File: src/rtl/pong_score_keeper.sv
// Two-player Pong score keeper: BCD score digits, post-point hold timer,
// serve direction and winner latch for the seven-segment display path.
module pong_score_keeper #(
  parameter int unsigned WIN_SCORE   = 11,
  parameter int unsigned HOLD_CYCLES = 25000000,
  parameter int unsigned HOLD_W      = 25
) (
  input  logic       clk,
  input  logic       reset,
  input  logic       point_p1,
  input  logic       point_p2,
  input  logic       game_restart,
  output logic [3:0] first_1,
  output logic [3:0] first_0,
  output logic [3:0] second_1,
  output logic [3:0] second_0,
  output logic       freeze,
  output logic       serve_left,
  output logic       game_over,
  output logic [1:0] winner
);

  localparam logic [7:0]        WIN_BCD   = {4'(WIN_SCORE / 10), 4'(WIN_SCORE % 10)};
  localparam logic [HOLD_W-1:0] HOLD_LAST = HOLD_W'(HOLD_CYCLES - 1);

  typedef enum logic [1:0] {PLAY, HOLD, OVER} state_t;

  state_t            state, state_n;
  logic [HOLD_W-1:0] hold_cnt, hold_cnt_n;
  logic              point_p1_d, point_p2_d;
  logic              rise1, rise2;
  logic [7:0]        p1_bcd, p2_bcd, p1_bcd_n, p2_bcd_n, p1_inc, p2_inc;
  logic              serve_left_n, game_over_n;
  logic [1:0]        winner_n;

  function automatic logic [7:0] bcd_inc(input logic [7:0] v);
    if (v[3:0] == 4'd9) return {v[7:4] + 4'd1, 4'd0};
    else                return {v[7:4], v[3:0] + 4'd1};
  endfunction

  assign rise1  = point_p1 & ~point_p1_d;
  assign rise2  = point_p2 & ~point_p2_d;
  assign p1_inc = bcd_inc(p1_bcd);
  assign p2_inc = bcd_inc(p2_bcd);

  always_ff @(posedge clk or posedge reset) begin
    if (reset) begin
      state      <= HOLD;
      hold_cnt   <= '0;
      point_p1_d <= 1'b0;
      point_p2_d <= 1'b0;
      p1_bcd     <= '0;
      p2_bcd     <= '0;
      serve_left <= 1'b0;
      game_over  <= 1'b0;
      winner     <= 2'b00;
    end else begin
      state      <= state_n;
      hold_cnt   <= hold_cnt_n;
      point_p1_d <= point_p1;
      point_p2_d <= point_p2;
      p1_bcd     <= p1_bcd_n;
      p2_bcd     <= p2_bcd_n;
      serve_left <= serve_left_n;
      game_over  <= game_over_n;
      winner     <= winner_n;
    end
  end

  always_comb begin
    state_n      = state;
    hold_cnt_n   = hold_cnt;
    p1_bcd_n     = p1_bcd;
    p2_bcd_n     = p2_bcd;
    serve_left_n = serve_left;
    game_over_n  = game_over;
    winner_n     = winner;
    if (game_restart) begin
      state_n     = HOLD;
      hold_cnt_n  = '0;
      p1_bcd_n    = '0;
      p2_bcd_n    = '0;
      game_over_n = 1'b0;
      winner_n    = 2'b00;
    end else begin
      unique case (state)
        PLAY: begin
          // simultaneous rises are treated as a glitch and ignored
          if (rise1 && !rise2) begin
            p1_bcd_n = p1_inc;
            if (p1_inc == WIN_BCD) begin
              state_n     = OVER;
              game_over_n = 1'b1;
              winner_n    = 2'b01;
            end else begin
              state_n      = HOLD;
              hold_cnt_n   = '0;
              serve_left_n = 1'b0;
            end
          end else if (rise2 && !rise1) begin
            p2_bcd_n = p2_inc;
            if (p2_inc == WIN_BCD) begin
              state_n     = OVER;
              game_over_n = 1'b1;
              winner_n    = 2'b10;
            end else begin
              state_n      = HOLD;
              hold_cnt_n   = '0;
              serve_left_n = 1'b1;
            end
          end
        end
        HOLD: begin
          if (hold_cnt == HOLD_LAST) begin
            state_n    = PLAY;
            hold_cnt_n = '0;
          end else begin
            hold_cnt_n = hold_cnt + 1'b1;
          end
        end
        OVER: ;
        default: state_n = HOLD;
      endcase
    end
  end

  assign freeze   = (state != PLAY);
  assign first_1  = p1_bcd[7:4];
  assign first_0  = p1_bcd[3:0];
  assign second_1 = p2_bcd[7:4];
  assign second_0 = p2_bcd[3:0];

endmodule

File: config.mk
export PLATFORM = asap7
export DESIGN_NAME = pong_score_keeper
export DESIGN_NICKNAME = d
export VERILOG_FILES = /design/src/rtl/pong_score_keeper.sv
export SDC_FILE = /design/constraint.sdc
export NUM_CORES = 1
export LEC_CHECK = 0
export BUFFER_PORTS_ARGS = -buffer_cell BUFx2_ASAP7_75t_R
export CORE_MARGIN = 1
export CORE_UTILIZATION = 54
export CORNER = WC
export CTS_CLUSTER_SIZE = 20
export DETAILED_ROUTE_END_ITERATION = 16
export HOLD_SLACK_MARGIN = 5.0
export PLACE_DENSITY = 0.83
export SYNTH_ARGS = -nofsm -noshare
export SYNTH_HDL_FRONTEND = slang
export SYNTH_SLANG_ARGS = --single-unit
File: constraint.sdc
# times in ps, capacitances in fF
create_clock -name clk -period 460 [get_ports clk]
set_input_delay 46 -clock clk [delete_from_list [all_inputs] [get_ports clk]]
set_output_delay 46 -clock clk [all_outputs]
set_load 0.5 [all_outputs]
* Word level (Yosys, flattened, before mapping)
Cells that the tools add are included.
** Storage, ports and cells
- Logic and storage cells :: 93
- Bits of input ports :: 5
- Output and inout port bits :: 21
- Flip-flop bits (word level) :: 49
** Cells by class
- Eq/ne operators :: 16
- Bitwise gates (word level) :: 5
- Mux-type cells :: 39
- Add/sub/neg operators :: 5
- Reduce and logical (&&, ||, !) cells :: 19
** Operator list (number)
- $mux W25 :: 6
- $mux W8 :: 9
- $pmux W25 S2 :: 1
- $add A25 B1 Y25 const B :: 1
- $eq A25 B25 Y1 const B :: 1
- $mux W2 :: 12
- $add A4 B1 Y4 const B :: 4
- $eq A8 B5 Y1 const B :: 2
- $ne A4 B4 Y1 const B :: 3
- $mux W1 :: 10
- $reduce_bool A2 Y1 :: 5
- $reduce_bool A3 Y1 :: 3
- $eq A4 B4 Y1 const B :: 2
- $ne A2 B2 Y1 const B :: 4
- $reduce_and A4 Y1 :: 2
- $pmux W2 S3 :: 1
- $reduce_and A3 Y1 :: 2
- $reduce_and A5 Y1 :: 1
- $ne A3 B2 Y1 const B :: 1
- $ne A3 B3 Y1 const B :: 1
- $not A1 Y1 :: 3
- $and A1 B1 Y1 :: 2
- $eq A2 B1 Y1 const B :: 1
- $eq A2 B2 Y1 const B :: 1
- other kinds (4) :: 6

* Logic depth before layout (Yosys ltp)
Gate-level depths: netlist of the first run.
- Depth in word-level cells :: 8
- Mapped depth :: 9
- Gate-level depth less buffers :: 6

* Worst setup path after synthesis of the first run
OpenSTA, ideal clock, no wires.
- Kind :: flip-flop to flip-flop
- From :: register hold_cnt[0]
- To :: register hold_cnt[19]
- Buffers on the path :: 1
- Data required time :: 421.5 ps
- Path slack :: -56.1 ps
- Stages on the path, launching flop included :: 8
- Clock period less this slack :: 516.1 ps
- Data arrival time :: 477.7 ps
- Library setup time :: 38.5 ps
- Cells stage by stage :: DFFASRHQNx1 OR4x1 OR3x1 BUFx6f OR3x1 OR2x2 OR4x1 AOI22x1
** Between the ends
- Cells in the longest elaborated chain, start to end :: 4
- Elaborated cells on any way between the ends :: 5
- Classes of those cells :: add/sub: 1; eq/ne: 1; mux: 3
** RTL lines
- start: declaration :: RTL line 29 : logic [HOLD_W-1:0] hold_cnt, hold_cnt_n;
- start signal: assignment :: RTL line 59 : hold_cnt <= hold_cnt_n;
- $add A25 B1 Y25 / $eq A25 B25 Y1 (equally long branches) :: RTL line 118, 114
- $mux W25 (*) :: RTL line 114 : if (hold_cnt == HOLD_LAST) begin
- $pmux W25 S2 (*) :: RTL line 86 : unique case (state)
- $mux W25 (*) :: RTL line 78 : if (game_restart) begin
Mark *: on every way between the ends. The rest lies on a longest branch, timed or not.
A chain may end at the register's enable or synchronous reset.

* Final worst setup path of the first run
- From :: register hold_cnt[12]
- To :: register hold_cnt[5]
** Between the ends
- Cells in the longest elaborated chain, start to end :: 4
** RTL lines (RTL line)
- $eq A25 B25 Y1 :: 114
- $mux W25 :: 114
- $pmux W25 S2 :: 86
- $mux W25 :: 78
No other way between the ends.

==> results of run 1 <==
[critical path, stage by stage (launching register included)]
cell and delay [ps]:
DFFASRHQNx1_ASAP7_75t_R 108, OR3x1_ASAP7_75t_R 56, OR5x1_ASAP7_75t_R 73, OR4x1_ASAP7_75t_R 67, BUFx6f_ASAP7_75t_R 38, BUFx6f_ASAP7_75t_R 27, AND3x1_ASAP7_75t_R 22, OR3x1_ASAP7_75t_R 44
AO21x2_ASAP7_75t_R 36
[layer usage]
metal / vias to the layer above / wire (um)
M7: - / 0
M6: 0 / 0
M5: 0 / 18
M4: 21 / 95
M3: 246 / 490
M2: 1971 / 301
M1: 1433 / -
[power breakdown]
group / internal (mW) / switching [mW]
clock: 0.0273 / 0.0302
combinational: 0.0160 / 0.0202
sequential: 0.0616 / 0.00195
total: 0.105 / 0.0524
[state kept, by name (all words and copies together) (netlist names)]
register    cells
hold_cnt       25
game_over       1
serve_left      1
state           2
point_p2_d      1
p2_bcd          8
p1_bcd          8
winner          2
point_p1_d      1
[layout by cell type, fill, tap and decap left out, types with 2 or more instances in the layout]
master	n
BUFx2_ASAP7_75t_R	94
INVx1_ASAP7_75t_R	50
DFFASRHQNx1_ASAP7_75t_R	49
TIEHIx1_ASAP7_75t_R	49
AND3x1_ASAP7_75t_R	28
OR3x1_ASAP7_75t_R	27
AO21x1_ASAP7_75t_R	21
AND2x2_ASAP7_75t_R	16
NAND2x1_ASAP7_75t_R	15
OAI21x1_ASAP7_75t_R	12
OR4x1_ASAP7_75t_R	12
OR2x2_ASAP7_75t_R	12
BUFx3_ASAP7_75t_R	11
BUFx6f_ASAP7_75t_R	9
AO32x1_ASAP7_75t_R	7
NOR2x1_ASAP7_75t_R	7
OR5x1_ASAP7_75t_R	6
AOI211x1_ASAP7_75t_R	6
OA21x2_ASAP7_75t_R	6
AND4x1_ASAP7_75t_R	5
XNOR2x2_ASAP7_75t_R	5
NOR3x1_ASAP7_75t_R	5
AOI21x1_ASAP7_75t_R	5
OA211x2_ASAP7_75t_R	4
AO21x2_ASAP7_75t_R	4
INVx2_ASAP7_75t_R	3
AOI22x1_ASAP7_75t_R	3
OA31x2_ASAP7_75t_R	3
OAI22x1_ASAP7_75t_R	2
AO211x2_ASAP7_75t_R	2
AO221x1_ASAP7_75t_R	2
BUFx8_ASAP7_75t_R	2
[through the flow]
stage / hold slack, ps / cells
after floorplan: 27.14 / 389
after global placement: 57.44 / 525
after detailed placement: 57.96 / 525
after CTS: 8.543 / 548
after global routing: 5.787 / 555
final: 11.66 / 555
[cell usage after synthesis (5+ instances only)]
cell                     number
AND4x1_ASAP7_75t_R            5
AO32x1_ASAP7_75t_R            7
BUFx2_ASAP7_75t_R            11
OR4x1_ASAP7_75t_R            12
NAND2x1_ASAP7_75t_R          14
INVx1_ASAP7_75t_R            51
DFFASRHQNx1_ASAP7_75t_R      49
AO21x1_ASAP7_75t_R           21
AOI211x1_ASAP7_75t_R          6
AND2x2_ASAP7_75t_R           17
NOR3x1_ASAP7_75t_R            5
NOR2x1_ASAP7_75t_R            7
XNOR2x2_ASAP7_75t_R           5
OR5x1_ASAP7_75t_R             6
OAI21x1_ASAP7_75t_R          12
OR3x1_ASAP7_75t_R            27
AOI21x1_ASAP7_75t_R           5
OA21x2_ASAP7_75t_R            6
OR2x2_ASAP7_75t_R            12
AND3x1_ASAP7_75t_R           28
[logic make-up (layout without fill, tap and decap cells)]
group,Yosys count,in the layout,share of synthesized area [%]
and+or+nand+nor,136,137,28.01
AOI/OAI and AO/OA,79,79,20.92
buffers and inverters,71,170,8.712
DFF,49,49,40.51
xor gates and xnor gates,5,5,1.749
other,1,49,0.09539
[repair_timing]
action	CTS	global route
endpoints found under the setup margin	26	30
endpoints found under the hold margin	24	0
resized for setup	9	9
pin swaps	24	20
gates cloned	1	0
setup buffers	7	7
hold buffers	7	0
[area by class of cell]
cell class / instances / area share (%)
tap: 66 / 3.312
inverter: 53 / 4.065
timing repair buffer: 109 / 15.08
multi-input combinational: 221 / 40.30
sequential: 49 / 31.97
clock buffer: 8 / 1.581
tie: 49 / 3.689
[worst max-delay path by stage]
stage	end	depth (start not counted)
final	hold_cnt[5]$_DFFE_PP0P_	8
after global routing	hold_cnt[5]$_DFFE_PP0P_	8
after CTS	hold_cnt[16]$_DFFE_PP0P_	7
after detailed placement	hold_cnt[15]$_DFFE_PP0P_	7
after global placement	hold_cnt[15]$_DFFE_PP0P_	7
after floorplan	hold_cnt[19]$_DFFE_PP0P_	7
==> impl.org, run 1 <==
** Run status
- Status :: complete, but fails checks
- The checks that failed: setup timing.

** Clocking
- CTS Buffer Depth :: 2
- TritonCTS built the clock tree.
- CTS saw 49 sinks.
- At the later pin of the worst-skew pair, clock insertion delay measures around 87 ps.
- The cell sitting at the root of the clock tree is a BUFx2_ASAP7_75t_R.
- In this run, CTS created clock tree buffers numbering 5.
- The clock tree synthesis step divided the H-tree into 2 levels.
- After clock tree synthesis, the clock-pin slew on the worst setup and hold paths is 70 ps.

** Final layout
- Across the whole layout, storage elements account for 18.57 sq um.
- Final cell area excluding filler cells :: 58.10 sq um
- End-of-flow core utilization :: 71.03%
- Summing all multi-input logic gate instances after layout gives roughly 23 sq um.
- The area growth from synthesis to layout is 26.71%.
- The net count of the finished layout is approximately 490.
- 0 antenna diodes ended up in the layout.
- Cells with a size suffix above 1 make up 35.79% of the layout.
- Count of fill cells added during filler insertion :: 372

** Global route
- The layer flagged by global routing as most heavily used is M3.
- Global routing consumed, on the M2 layer, between 10% and 20% of the routing resources.
- After global routing the overflow that remains totals 0.
- M3 Track Usage GR :: roughly a fifth
- Wire length of the first global-routing pass :: 1.507 mm
- Global routing used 2.227% of the available M4 tracks.
- Overall global routing resource usage :: 9.108%
- Maximum number of pins on one net before global-route repair :: 26
- Via count of the first global-routing pass :: 3,470

** Placement
- Hpwl dp :: 677.6 um
- The placed instances occupy a cell area of 54.88 sq um.
- During placement, the flow inserted port buffers numbering 25.
- Post-place setup slack :: -18.18 ps
- At the end of routability-driven placement, the weighted congestion stood at 0.6224.

** Synth
- Netlist cell types :: 36
- The largest total area in the synthesized netlist belongs to DFFASRHQNx1_ASAP7_75t_R.
- The top cell type by area accounts for 40.51% of the synthesized area.
- Dividing the synthesized area by the synthesized cell count gives 0.1345 sq um.
- Top flip-flop cell by instance count after synthesis :: DFFASRHQNx1_ASAP7_75t_R
- For this run, the number of Yosys warnings is 1.
- Synthesis handed over a netlist of around 340 instances.
- Sorting the synthesized cells by area gives the leading types as DFFASRHQNx1_ASAP7_75t_R, AND3x1_ASAP7_75t_R, OR3x1_ASAP7_75t_R.
- For this run, the register share of the synthesized area comes to between 40% and 50%.
- Mapped Area :: 45.85 sq um
- Counting flops with an async set or reset pin after synthesis yields a share of 100.0%.
- Number of synthesized register bits :: 49

** Timing
- Slew at the pin closest to its max-slew limit :: 174.2 ps
- Final critical-path share of the clock period :: 104.0%
- Summed over all failing endpoints, the final setup total negative slack is -238.8 ps.
- Rel. slew slack :: 45.56%
- Once routing completed, OpenROAD measured the worst setup slack at -18.17 ps.
- The number of failing hold endpoints at the final stage came to 0.
- Max-slew violation count :: 0
- For the final database, setup skew stands at 11.97 ps.
- Peak clock frequency supported by timing :: 2.091 GHz
- Setup repair after global routing missed its margin :: true
- Clock period minus worst slack :: 478.2 ps
- Count of final setup violators :: 26

** Drt
- Routed vias/inst :: 6.614
- Number of optimization iterations in the first detailed-route pass :: 4
- The detailed router finished its first iteration with ~120 violations.
- In this run the remaining antenna-violating nets after routing total 0.
- Total via count in the routed design :: around 3,700
- Final routed DRC violation total :: 0
- Dividing the detail-routed wire length by the instance count gives 1.631 um.
- The final layout contains routed wiring with a total length of 905 um.

** Setup path
- Register-to-register setup slack :: -18 ps
- The worst setup path is captured at a register.
- Counting cells, the worst reg-to-reg path comes to 8.
- Arrival @ worst endpoint :: around 560 ps
- For the worst setup path, the data required time is ~540 ps.
- Worst reg2reg startpoint :: hold_cnt[12]$_DFFE_PP0P_
- Beginning of the critical path :: hold_cnt[12]$_DFFE_PP0P_
- In this run the critical register-to-register path is captured at hold_cnt[5]$_DFFE_PP0P_.
- Worst Path Max Fanout :: 6
- The worst setup path is of the register to register kind.
- STA classifies the critical path startpoint as a register.

** Min path
- Hold Path Stages :: 3
- The min-delay analysis places its worst path in the category input pin to register.
- In this run the most critical hold path is launched from game_restart.
- The path with the worst hold slack has its endpoint at p2_bcd[6]$_DFFE_PP0P_.

** Die
- The floorplan step defined a die boundary enclosing 125.8 sq um.
- Num rows :: 33
- The initial utilization of the core area, before any placement, comes to a little under three fifths.
- Measured along the x axis, the die boundary spans roughly 11 um.
- For this design the top-level I/O count stands at 26.
- The die is 11.21 um tall.
- Area of the core :: a little over 80 sq um

** Pwr
- Power Total :: 0.1581 mW
- In this run the static leakage power is 683.9 nW.
- Max rail drop VDD :: 1.244 mV
- Power Dens Cells :: 2720 nW/um^2

** Job
- Total of max-cap violations :: 0
Power figures use the tool's default switching activity.
==> run 2, diff against run 1 <==
--- a/config.mk
+++ b/config.mk
@@ -5,11 +5,12 @@
 export SDC_FILE = /design/constraint.sdc
 export NUM_CORES = 1
 export LEC_CHECK = 0
+export ABC_AREA = 1
 export BUFFER_PORTS_ARGS = -buffer_cell BUFx2_ASAP7_75t_R
 export CORE_MARGIN = 1
 export CORE_UTILIZATION = 54
 export CORNER = WC
-export CTS_CLUSTER_SIZE = 20
+export CTS_CLUSTER_SIZE = 16
 export DETAILED_ROUTE_END_ITERATION = 16
 export HOLD_SLACK_MARGIN = 5.0
 export PLACE_DENSITY = 0.83
==> impl.org, run 2 <==
** Run status
- Status :: complete, but fails checks
- The checks that failed: setup timing.

** Die
- Num rows :: 36 (+9.1%)
- Area of the core :: 95.00 sq um (+16%)
- Top-level I/O count :: 26 (unchanged)
- Die area :: 140.4 sq um (+12%)
- The die height was 11.85 um (+5.7%).
- Chip width :: 11.85 um (+5.7%)
- The initial core utilization came to 55.13% (-0.93 points).

** Setup path
- Crit-path cells :: NOR2x1, INVx1, NOR2x1, INVx1, OAI21x1, NAND2x1, NOR2x1, BUFx3, NAND2x1, OAI21x1, AO21x1, NAND2x1
- Buffers and inverters on the worst path :: 3 (+1)
- The largest incremental delay on the critical path came to 120 ps (+12 ps).
- STA classifies the critical path endpoint as a register.
- The slowest stage of the critical path belongs to the cell DFFASRHQNx1_ASAP7_75t_R.
- The worst endpoint required time is 518 ps (-25 ps).
- The worst setup path is of the register to register kind.
- The maximum fanout along the worst path came to 6 (unchanged).
- STA classifies the critical path startpoint as a register.
- The data arrival time of the critical path is 539 ps (-22 ps).
- The kind of cell with the highest combined delay along the critical path is simple AND/OR/NAND/NOR gates.

** Drt
- The starting DRC count in detailed routing came to 55 (-53%).
- The residual DRC count was 0 (unchanged).
- The routed via count was 3,646 (-0.68%).
- Wire length per cell :: 1.575 um (-3.4%)
- The antenna violation net count after detailed routing was 0 (unchanged).
- Number of optimization iterations in the first detailed-route pass :: 2 (-2)
- The mean number of vias per cell is 6.275 (-5.1%).
- The aggregate routed wire length is 915 um (+1.1%).

** Placement
- The post-detailed-placement half-perimeter wirelength is 709.9 um (+4.8%).
- The number of port buffers came to 25 (unchanged).
- The global placement routability congestion was 0.5593 (-10%).
- Post-place setup slack :: -8.942 ps (+9.236 ps)
- Total instance count after detailed placement :: 556 (+5.9%)

** Clocking
- Maximum level of the CTS H-tree :: 2 (unchanged)
- Clk pin slew, worst setup/hold paths :: 70 ps (about the same)
- TritonCTS built the clock tree.
- Root Buffer Master :: BUFx2_ASAP7_75t_R
- The number of buffers added by the clock tree synthesis step came to 5 (unchanged).
- The total clock sinks came to 49 (unchanged).
- The clock latency on the worst-skew pair came to 86 ps (about the same).
- CTS Buffer Depth :: 2 (unchanged)

** Final layout
- Cell Count, Final, Fillers Out :: 581 (+4.7%)
- Diode insertion count for antenna repair :: 0 (unchanged)
- The number of nets in the layout was 513 (+4.1%).
- Leaving out fill and tap cells, the most frequent cell in the layout is BUFx2_ASAP7_75t_R.
- Leading registers by flop count :: hold_cnt x25, p1_bcd x8, p2_bcd x8
- From synthesis to final layout, the design area changed by 17.62%.
- Highest-count cells in the layout ignoring fill and taps :: BUFx2_ASAP7_75t_R, INVx1_ASAP7_75t_R, DFFASRHQNx1_ASAP7_75t_R, TIEHIx1_ASAP7_75t_R, OAI21x1_ASAP7_75t_R
- The share of post-route cells with drive strength above 1 was 30.65% (-5.1 points).
- The number of flip-flops in the largest register came to 25 (unchanged).
- The register with the most flip-flops in the final layout is hold_cnt.

** Synth
- Cell types with the largest area share after synthesis :: DFFASRHQNx1_ASAP7_75t_R, OAI21x1_ASAP7_75t_R, NAND2x2_ASAP7_75t_R
- The synthesized flop and latch total came to 49 (unchanged).
- Mean cell area of the mapped netlist :: 0.1329 sq um (-1.2%)
- Netlist cell types :: 33 (-8.3%)
- Leading cell types by count after synthesis :: INVx1_ASAP7_75t_R, DFFASRHQNx1_ASAP7_75t_R, OAI21x1_ASAP7_75t_R
- Mapped Area :: 52.37 sq um (+14%)
- By instance count, the leading cell after synthesis is INVx1_ASAP7_75t_R.
- The cell count after synthesis was 394 (+16%).
- Total of warnings raised by yosys :: 1 (unchanged)
- Share of flip-flops with an asynchronous set or reset after synthesis :: 100.0% (unchanged)
- The sequential area share after synthesis is 35.47% (-5.0 points).
- The share of the synthesized area in the top cell type came to 35.47% (-5.0 points).
- Leading area contributor after synthesis :: DFFASRHQNx1_ASAP7_75t_R
- The most used flip-flop cell after synthesis is DFFASRHQNx1_ASAP7_75t_R.

** Timing
- Rel. slew slack :: 37.67% (-7.9 points)
- The number of pins with negative max-slew slack in the final report is 0 (unchanged).
- Clock period minus worst slack :: 481.4 ps (+3.223 ps)
- The final period utilization was 104.7% (+0.70 points).
- Slew at the pin closest to its max-slew limit :: 199.5 ps (+25.27 ps)
- Count of final setup violators :: 28 (+7.7%)
- The worst clock skew on the final layout is 10.25 ps (-1.715 ps).
- Setup repair after global routing missed its margin :: true
- The worst hold slack came to 23.46 ps (+11.80 ps).
- The maximum clock frequency was 2.077 GHz (-0.67%).
- The number of failing hold endpoints at the final stage came to 0 (unchanged).
- Setup slack after layout :: -21.40 ps (-3.223 ps)

** Global route
- Maximum number of pins on one net before global-route repair :: 30 (+15%)
- Via count of the first global-routing pass :: 3,503 (+0.95%)
- Final global-route overflow total :: 0 (unchanged)
- The global-route wire length before repair came to 1.542 mm (+2.3%).
- The total routing resource utilization after global routing came to 8.361% (-0.75 points).

** Job
- The count of maximum capacitance violations is 0 (unchanged).

** Pwr
- Standby leakage power :: 696.1 nW (+1.8%)
- The worst voltage drop across the vdd grid came to 1.354 mV (+8.8%).
- The power density over the cells is 2434 nW/um^2 (-11%).

** Min path
- In this run the worst hold path is classified as input pin to asynchronous set/reset pin.
[run 2: kinds of logic (layout without fill, tap and decap cells)]
group / Yosys count / count (layout) / synth area share, %
AND/OR/NAND/NOR: 155 / 155 / 31.65
buffers and inverters: 86 / 153 / 9.187
AO/OA/AOI/OAI: 85 / 85 / 18.10
flip-flops: 49 / 49 / 35.47
XOR/XNOR: 18 / 18 / 5.512
other: 1 / 49 / 0.08352
[run 2: tightest hold or removal path, cell delays in order]
cell               delay, ps
BUFx2_ASAP7_75t_R         23
BUFx2_ASAP7_75t_R         27
INVx2_ASAP7_75t_R         76
[run 2: final timing paths]
path,from,end,slack [ps],cells after the start
max in group asynchronous,reset,hold_cnt[22]$_DFFE_PP0P_,287,4
worst min register to register,hold_cnt[4]$_DFFE_PP0P_,hold_cnt[4]$_DFFE_PP0P_,82,1
worst max-delay path,p2_bcd[0]$_DFFE_PP0P_,winner[0]$_DFFE_PP0P_,-21,12
worst max register to register,p2_bcd[0]$_DFFE_PP0P_,winner[0]$_DFFE_PP0P_,-21,12
worst min-delay path,reset,hold_cnt[5]$_DFFE_PP0P_,23,3
min in group clk,point_p2,point_p2_d$_DFF_PP0_,27,4
[run 2: layout make-up]
type                            instances  area (sq um)
Clock inverter                          1       0.07290
Fill cell                             476         33.40
Inverter                               69         3.106
Tap cell                               72         2.100
Tie cell                               49         2.143
Multi-Input combinational cell        258         29.01
Timing Repair Buffer                   76         5.978
Clock buffer                            7        0.6124
Sequential cell                        49         18.57
[run 2: power breakdown]
group / switching, mW / leakage [nW] / total, mW / internal, mW
sequential: 0.00287 / 93.5 / 0.0661 / 0.0632
clock: 0.0314 / 10.0 / 0.0484 / 0.0169
combinational: 0.0212 / 593 / 0.0354 / 0.0136
[run 2: what timing repair did]
| action | CTS | global route |
|---|---|---|
| hold buffers | 9 | 0 |
| setup buffers | 4 | 4 |
| hold endpoints to repair | 30 | 0 |
| gates resized for setup | 1 | 3 |
| pin swaps | 5 | 9 |
| gates cloned | 0 | 0 |
| setup endpoints to repair | 28 | 30 |
[run 2: layer usage]
metal | global-route usage, % | routed length (um)
M2 | 17.31 | 315
M3 | 19.25 | 511
M4 | 2.326 | 76
M5 | 1.416 | 11
M6 | 0 | 0
M7 | 0 | 0
[run 2: metrics by stage]
stage | TNS [ps] | utilization (%) | cell area, sq um | power, mW
after floorplan | -685.4 | - | 54.47 | 0.09451
after global placement | -10.38 | 62.66 | 59.53 | 0.1020
after detailed placement | -133.7 | 62.66 | 59.53 | 0.1026
after CTS | -297.0 | 64.44 | 61.22 | 0.1508
after global routing | -852.1 | 64.84 | 61.60 | 0.1557
final | -424.6 | 64.84 | 61.60 | 0.1499
==> run 3, diff against run 2 <==
--- a/config.mk
+++ b/config.mk
@@ -6,14 +6,15 @@
 export NUM_CORES = 1
 export LEC_CHECK = 0
 export ABC_AREA = 1
-export BUFFER_PORTS_ARGS = -buffer_cell BUFx2_ASAP7_75t_R
+export BUFFER_PORTS_ARGS = -buffer_cell BUFx4_ASAP7_75t_R
 export CORE_MARGIN = 1
 export CORE_UTILIZATION = 54
 export CORNER = WC
 export CTS_CLUSTER_SIZE = 16
 export DETAILED_ROUTE_END_ITERATION = 16
 export HOLD_SLACK_MARGIN = 5.0
-export PLACE_DENSITY = 0.83
+export MAX_ROUTING_LAYER = M5
+export PLACE_DENSITY = 0.8
 export SYNTH_ARGS = -nofsm -noshare
 export SYNTH_HDL_FRONTEND = slang
 export SYNTH_SLANG_ARGS = --single-unit
==> constraint.sdc (replaced) <==
# times in ps, capacitances in fF
create_clock -name clk -period 450 [get_ports clk]
set_input_delay 45 -clock clk [delete_from_list [all_inputs] [get_ports clk]]
set_output_delay 45 -clock clk [all_outputs]
set_load 0.5 [all_outputs]
==> impl.org, run 3 (synthesis gave the netlist of run 2 again) <==
** Clocking
- Clock latency of the later-clocked register in the worst-skew pair :: 87 ps (about the same)
- The number of buffers added by the clock tree synthesis step came to 5 (unchanged).
- The total clock sinks is 49 (unchanged).
- CTS placed an instance of BUFx2_ASAP7_75t_R at the clock tree root.
- TritonCTS built the clock tree.
- The maximum count of clock buffers along a single path was 2 (unchanged).
- Clk pin slew, worst setup/hold paths :: 72 ps (+2 ps)
- The maximum level of the CTS H-tree was 2 (unchanged).

** Final layout
- P&R area growth vs syn :: 22.44%
- Final cell area excluding filler cells :: 64.12 sq um (+4.1%)
- Sequential Area :: 18.57 sq um (unchanged)
- Total area of multi-input combinational cells :: 29.15 sq um (+0.45%)
- The share of post-route cells with drive strength above 1 was 34.21% (+3.6 points).
- Count of fill cells added during filler insertion :: 449 (-5.7%)
- The top cell types in the final layout, fill and taps aside, are INVx1_ASAP7_75t_R, BUFx2_ASAP7_75t_R, DFFASRHQNx1_ASAP7_75t_R, TIEHIx1_ASAP7_75t_R, OAI21x1_ASAP7_75t_R.
- The number of nets in the layout is 536 (+4.5%).
- The non-filler instance count after layout is 604 (+4.0%).
- Register with the most flip-flops :: hold_cnt
- End-of-flow core utilization :: 67.50% (+2.7 points)
- The total inserted antenna cells was 0 (unchanged).
- Leading registers by flop count :: hold_cnt x25, p1_bcd x8, p2_bcd x8
- The number of flip-flops in the largest register was 25 (unchanged).

** Global route
- Overall global routing resource usage :: 11.71% (+3.4 points)
- Wire length of the first global-routing pass :: 1.638 mm (+6.2%)
- Via count of the first global-routing pass :: 3,709 (+5.9%)
- The overflow left after global routing is 0 (unchanged).
- Maximum number of pins on one net before global-route repair :: 22 (-27%)

** Timing
- The final-report setup violation count came to 29 (+3.6%).
- Total Neg Setup Slack :: -385.5 ps (+39.13 ps)
- The number of pins with negative max-slew slack in the final report is 0 (unchanged).
- The slew at the pin closest to its max-slew limit came to 125.2 ps (-74.26 ps).
- Setup repair after global routing could not meet its margin everywhere.
- Setup slack after layout :: -21.90 ps (-0.4989 ps)
- The post-route minimum period came to 471.9 ps (-9.501 ps).
- Worst Skew :: 10.67 ps (+0.4241 ps)
- Smallest hold slack :: 11.88 ps (-11.58 ps)
- Peak clock frequency supported by timing :: 2.119 GHz (+2.0%)
- The number of failing hold endpoints at the final stage was 0 (unchanged).
- Rel. slew slack :: 60.87% (+23 points)
- The final period utilization is 104.9% (+0.21 points).

** Setup path
- Cell count of the worst reg-to-reg path :: 12 (unchanged)
- The worst setup path is captured at a register.
- Among cell families on the critical path, the largest total delay comes from simple AND/OR/NAND/NOR gates.
- Most common cell type on the critical path :: NAND2x1_ASAP7_75t_R
- The worst setup path is of the register to register kind.
- The sum of buffers and inverters on the critical path was 2 (-1).
- Data required, critical path :: 508 ps (-9 ps)
- Startpoint kind of the worst setup timing path :: register
- Crit path depth :: 12 (unchanged)
- Capture point of the worst reg-to-reg path :: winner[1]$_DFFE_PP0P_
- The largest incremental delay on the critical path is 122 ps (+2 ps).
- The setup slack of the most critical reg-to-reg path is -22 ps (about the same).
- The data arrival time of the critical path is 530 ps (-9 ps).
- The maximum fanout along the worst path is 6 (unchanged).
- On the critical path, the stage with the largest delay is an instance of DFFASRHQNx1_ASAP7_75t_R.
- Crit-path cells :: BUFx3, NOR2x2, NAND2x2, NOR2x1, OAI21x1, NAND2x1, NOR2x1, BUFx3, NAND2x1, OAI21x1, AO21x1, NAND2x1
- In this run the critical register-to-register path is launched from p2_bcd[1]$_DFFE_PP0P_.

** Placement
- Placement Cell Area :: 61.53 sq um (+3.4%)
- The global placement routability congestion is 0.5821 (+4.1%).
- The post-detailed-placement half-perimeter wirelength was 737.2 um (+3.8%).
- Total instance count after detailed placement :: 575 (+3.4%)
- Post-place setup slack :: -26.39 ps (-17.45 ps)
- The number of port buffers was 25 (unchanged).

** Drt
- The routed via count is 3,763 (+3.2%).
- The residual DRC count was 0 (unchanged).
- The starting DRC count in detailed routing was 77 (+40%).
- The routed length per instance was 1.599 um (+1.6%).
- Routed vias/inst :: 6.230 (-0.72%)
- The first-pass detailed-route iteration total came to 4 (+2).
- The aggregate routed wire length is 966 um (+5.6%).
- The antenna violation net count after detailed routing is 0 (unchanged).

** Die
- The placeable core region was 95.00 sq um (unchanged).
- The die area came to 140.4 sq um (unchanged).
- The chip width is 11.85 um (unchanged).
- Num rows :: 36 (unchanged)
- The die height was 11.85 um (unchanged).
- The initial core utilization is 55.13% (unchanged).
- Top-level I/O count :: 26 (unchanged)

** Run status
- The flow ran to the end, but the final reports show violations.
- Failing checks :: setup timing

** Min path
- For hold timing, the worst endpoint is point_p2_d$_DFF_PP0_.
- Hold path startpoint :: point_p2
- Hold Path Stages :: 3
- Type of the worst min-delay path :: input pin to register

** Pwr
- The total leakage power is 770.1 nW (+11%).
- Max rail drop VDD :: 1.322 mV (-2.4%)
- Power Dens Cells :: 2483 nW/um^2 (+2.0%)
- The total power was 0.1592 mW (+6.2%).

** Job
- Total of max-cap violations :: 0 (unchanged)
-- run 3: cell types whose count changed in the layout (fill, tap and decap cells not counted) --
cell	delta
BUFx10_ASAP7_75t_R	+1
INVx3_ASAP7_75t_R	+1
BUFx4f_ASAP7_75t_R	+1
BUFx2_ASAP7_75t_R	-8
NOR2x1_ASAP7_75t_R	-2
AND3x2_ASAP7_75t_R	+1
AND3x1_ASAP7_75t_R	-1
BUFx8_ASAP7_75t_R	-1
BUFx3_ASAP7_75t_R	+7
BUFx4_ASAP7_75t_R	+25
NOR2x2_ASAP7_75t_R	+2
BUFx5_ASAP7_75t_R	-1
BUFx6f_ASAP7_75t_R	-2
-- run 3: layout make-up --
cell class | count | share of cell area [%]
tie | 49 | 3.342
clock inverter | 2 | 0.2274
multi-input combinational | 258 | 45.45
inverter | 69 | 4.843
clock buffer | 6 | 0.8868
timing repair buffer | 99 | 13.01
tap | 72 | 3.274
sequential | 49 | 28.97
-- run 3: worst max path at each step --
stage                                     endpoint  slack, ps               startpoint
after floorplan           hold_cnt[20]$_DFFE_PP0P_        -47  hold_cnt[0]$_DFFE_PP0P_
after global placement       game_over$_DFFE_PP0P_        -17    p2_bcd[1]$_DFFE_PP0P_
after detailed placement     winner[1]$_DFFE_PP0P_        -26    p2_bcd[1]$_DFFE_PP0P_
after CTS                    winner[0]$_DFFE_PP0P_        -26    p2_bcd[1]$_DFFE_PP0P_
after global routing         winner[1]$_DFFE_PP0P_        -33    p2_bcd[1]$_DFFE_PP0P_
final                        winner[1]$_DFFE_PP0P_        -22    p2_bcd[1]$_DFFE_PP0P_
-- run 3: layer usage --
metal | up-vias | global-route usage [%] | routed length (um) | part of all wire, %
M1 | 1483 | - | - | -
M3 | 192 | 20.54 | 536 | 55
M2 | 2074 | 19.33 | 342 | 35
M6 | 0 | - | 0 | 0
M4 | 14 | 1.803 | 72 | 7.5
M7 | - | - | 0 | 0
M5 | 0 | 1.536 | 15 | 1.6
-- run 3: power by group --
part | switching [mW] | internal (mW) | leakage (nW) | total, mW
combinational | 0.0225 | 0.0172 | 666 | 0.0404
sequential | 0.00289 | 0.0646 | 93.5 | 0.0676
clock | 0.0333 | 0.0180 | 11.1 | 0.0513
-- run 3: repair_timing --
action,CTS,global route
gates cloned,0,0
setup buffers,9,3
resized for setup,6,4
setup endpoints to repair,30,30
hold buffers,8,1
pin swaps,14,7
endpoints found under the hold margin,14,1
-- run 3: worst register-to-register path, stage delays in order (launching register included) --
cell and delay [ps]:
DFFASRHQNx1_ASAP7_75t_R 122, BUFx3_ASAP7_75t_R 43, NOR2x2_ASAP7_75t_R 22, NAND2x2_ASAP7_75t_R 18
NOR2x1_ASAP7_75t_R 20, OAI21x1_ASAP7_75t_R 21, NAND2x1_ASAP7_75t_R 24, NOR2x1_ASAP7_75t_R 26
BUFx3_ASAP7_75t_R 33, NAND2x1_ASAP7_75t_R 17, OAI21x1_ASAP7_75t_R 37, AO21x1_ASAP7_75t_R 46
NAND2x1_ASAP7_75t_R 17
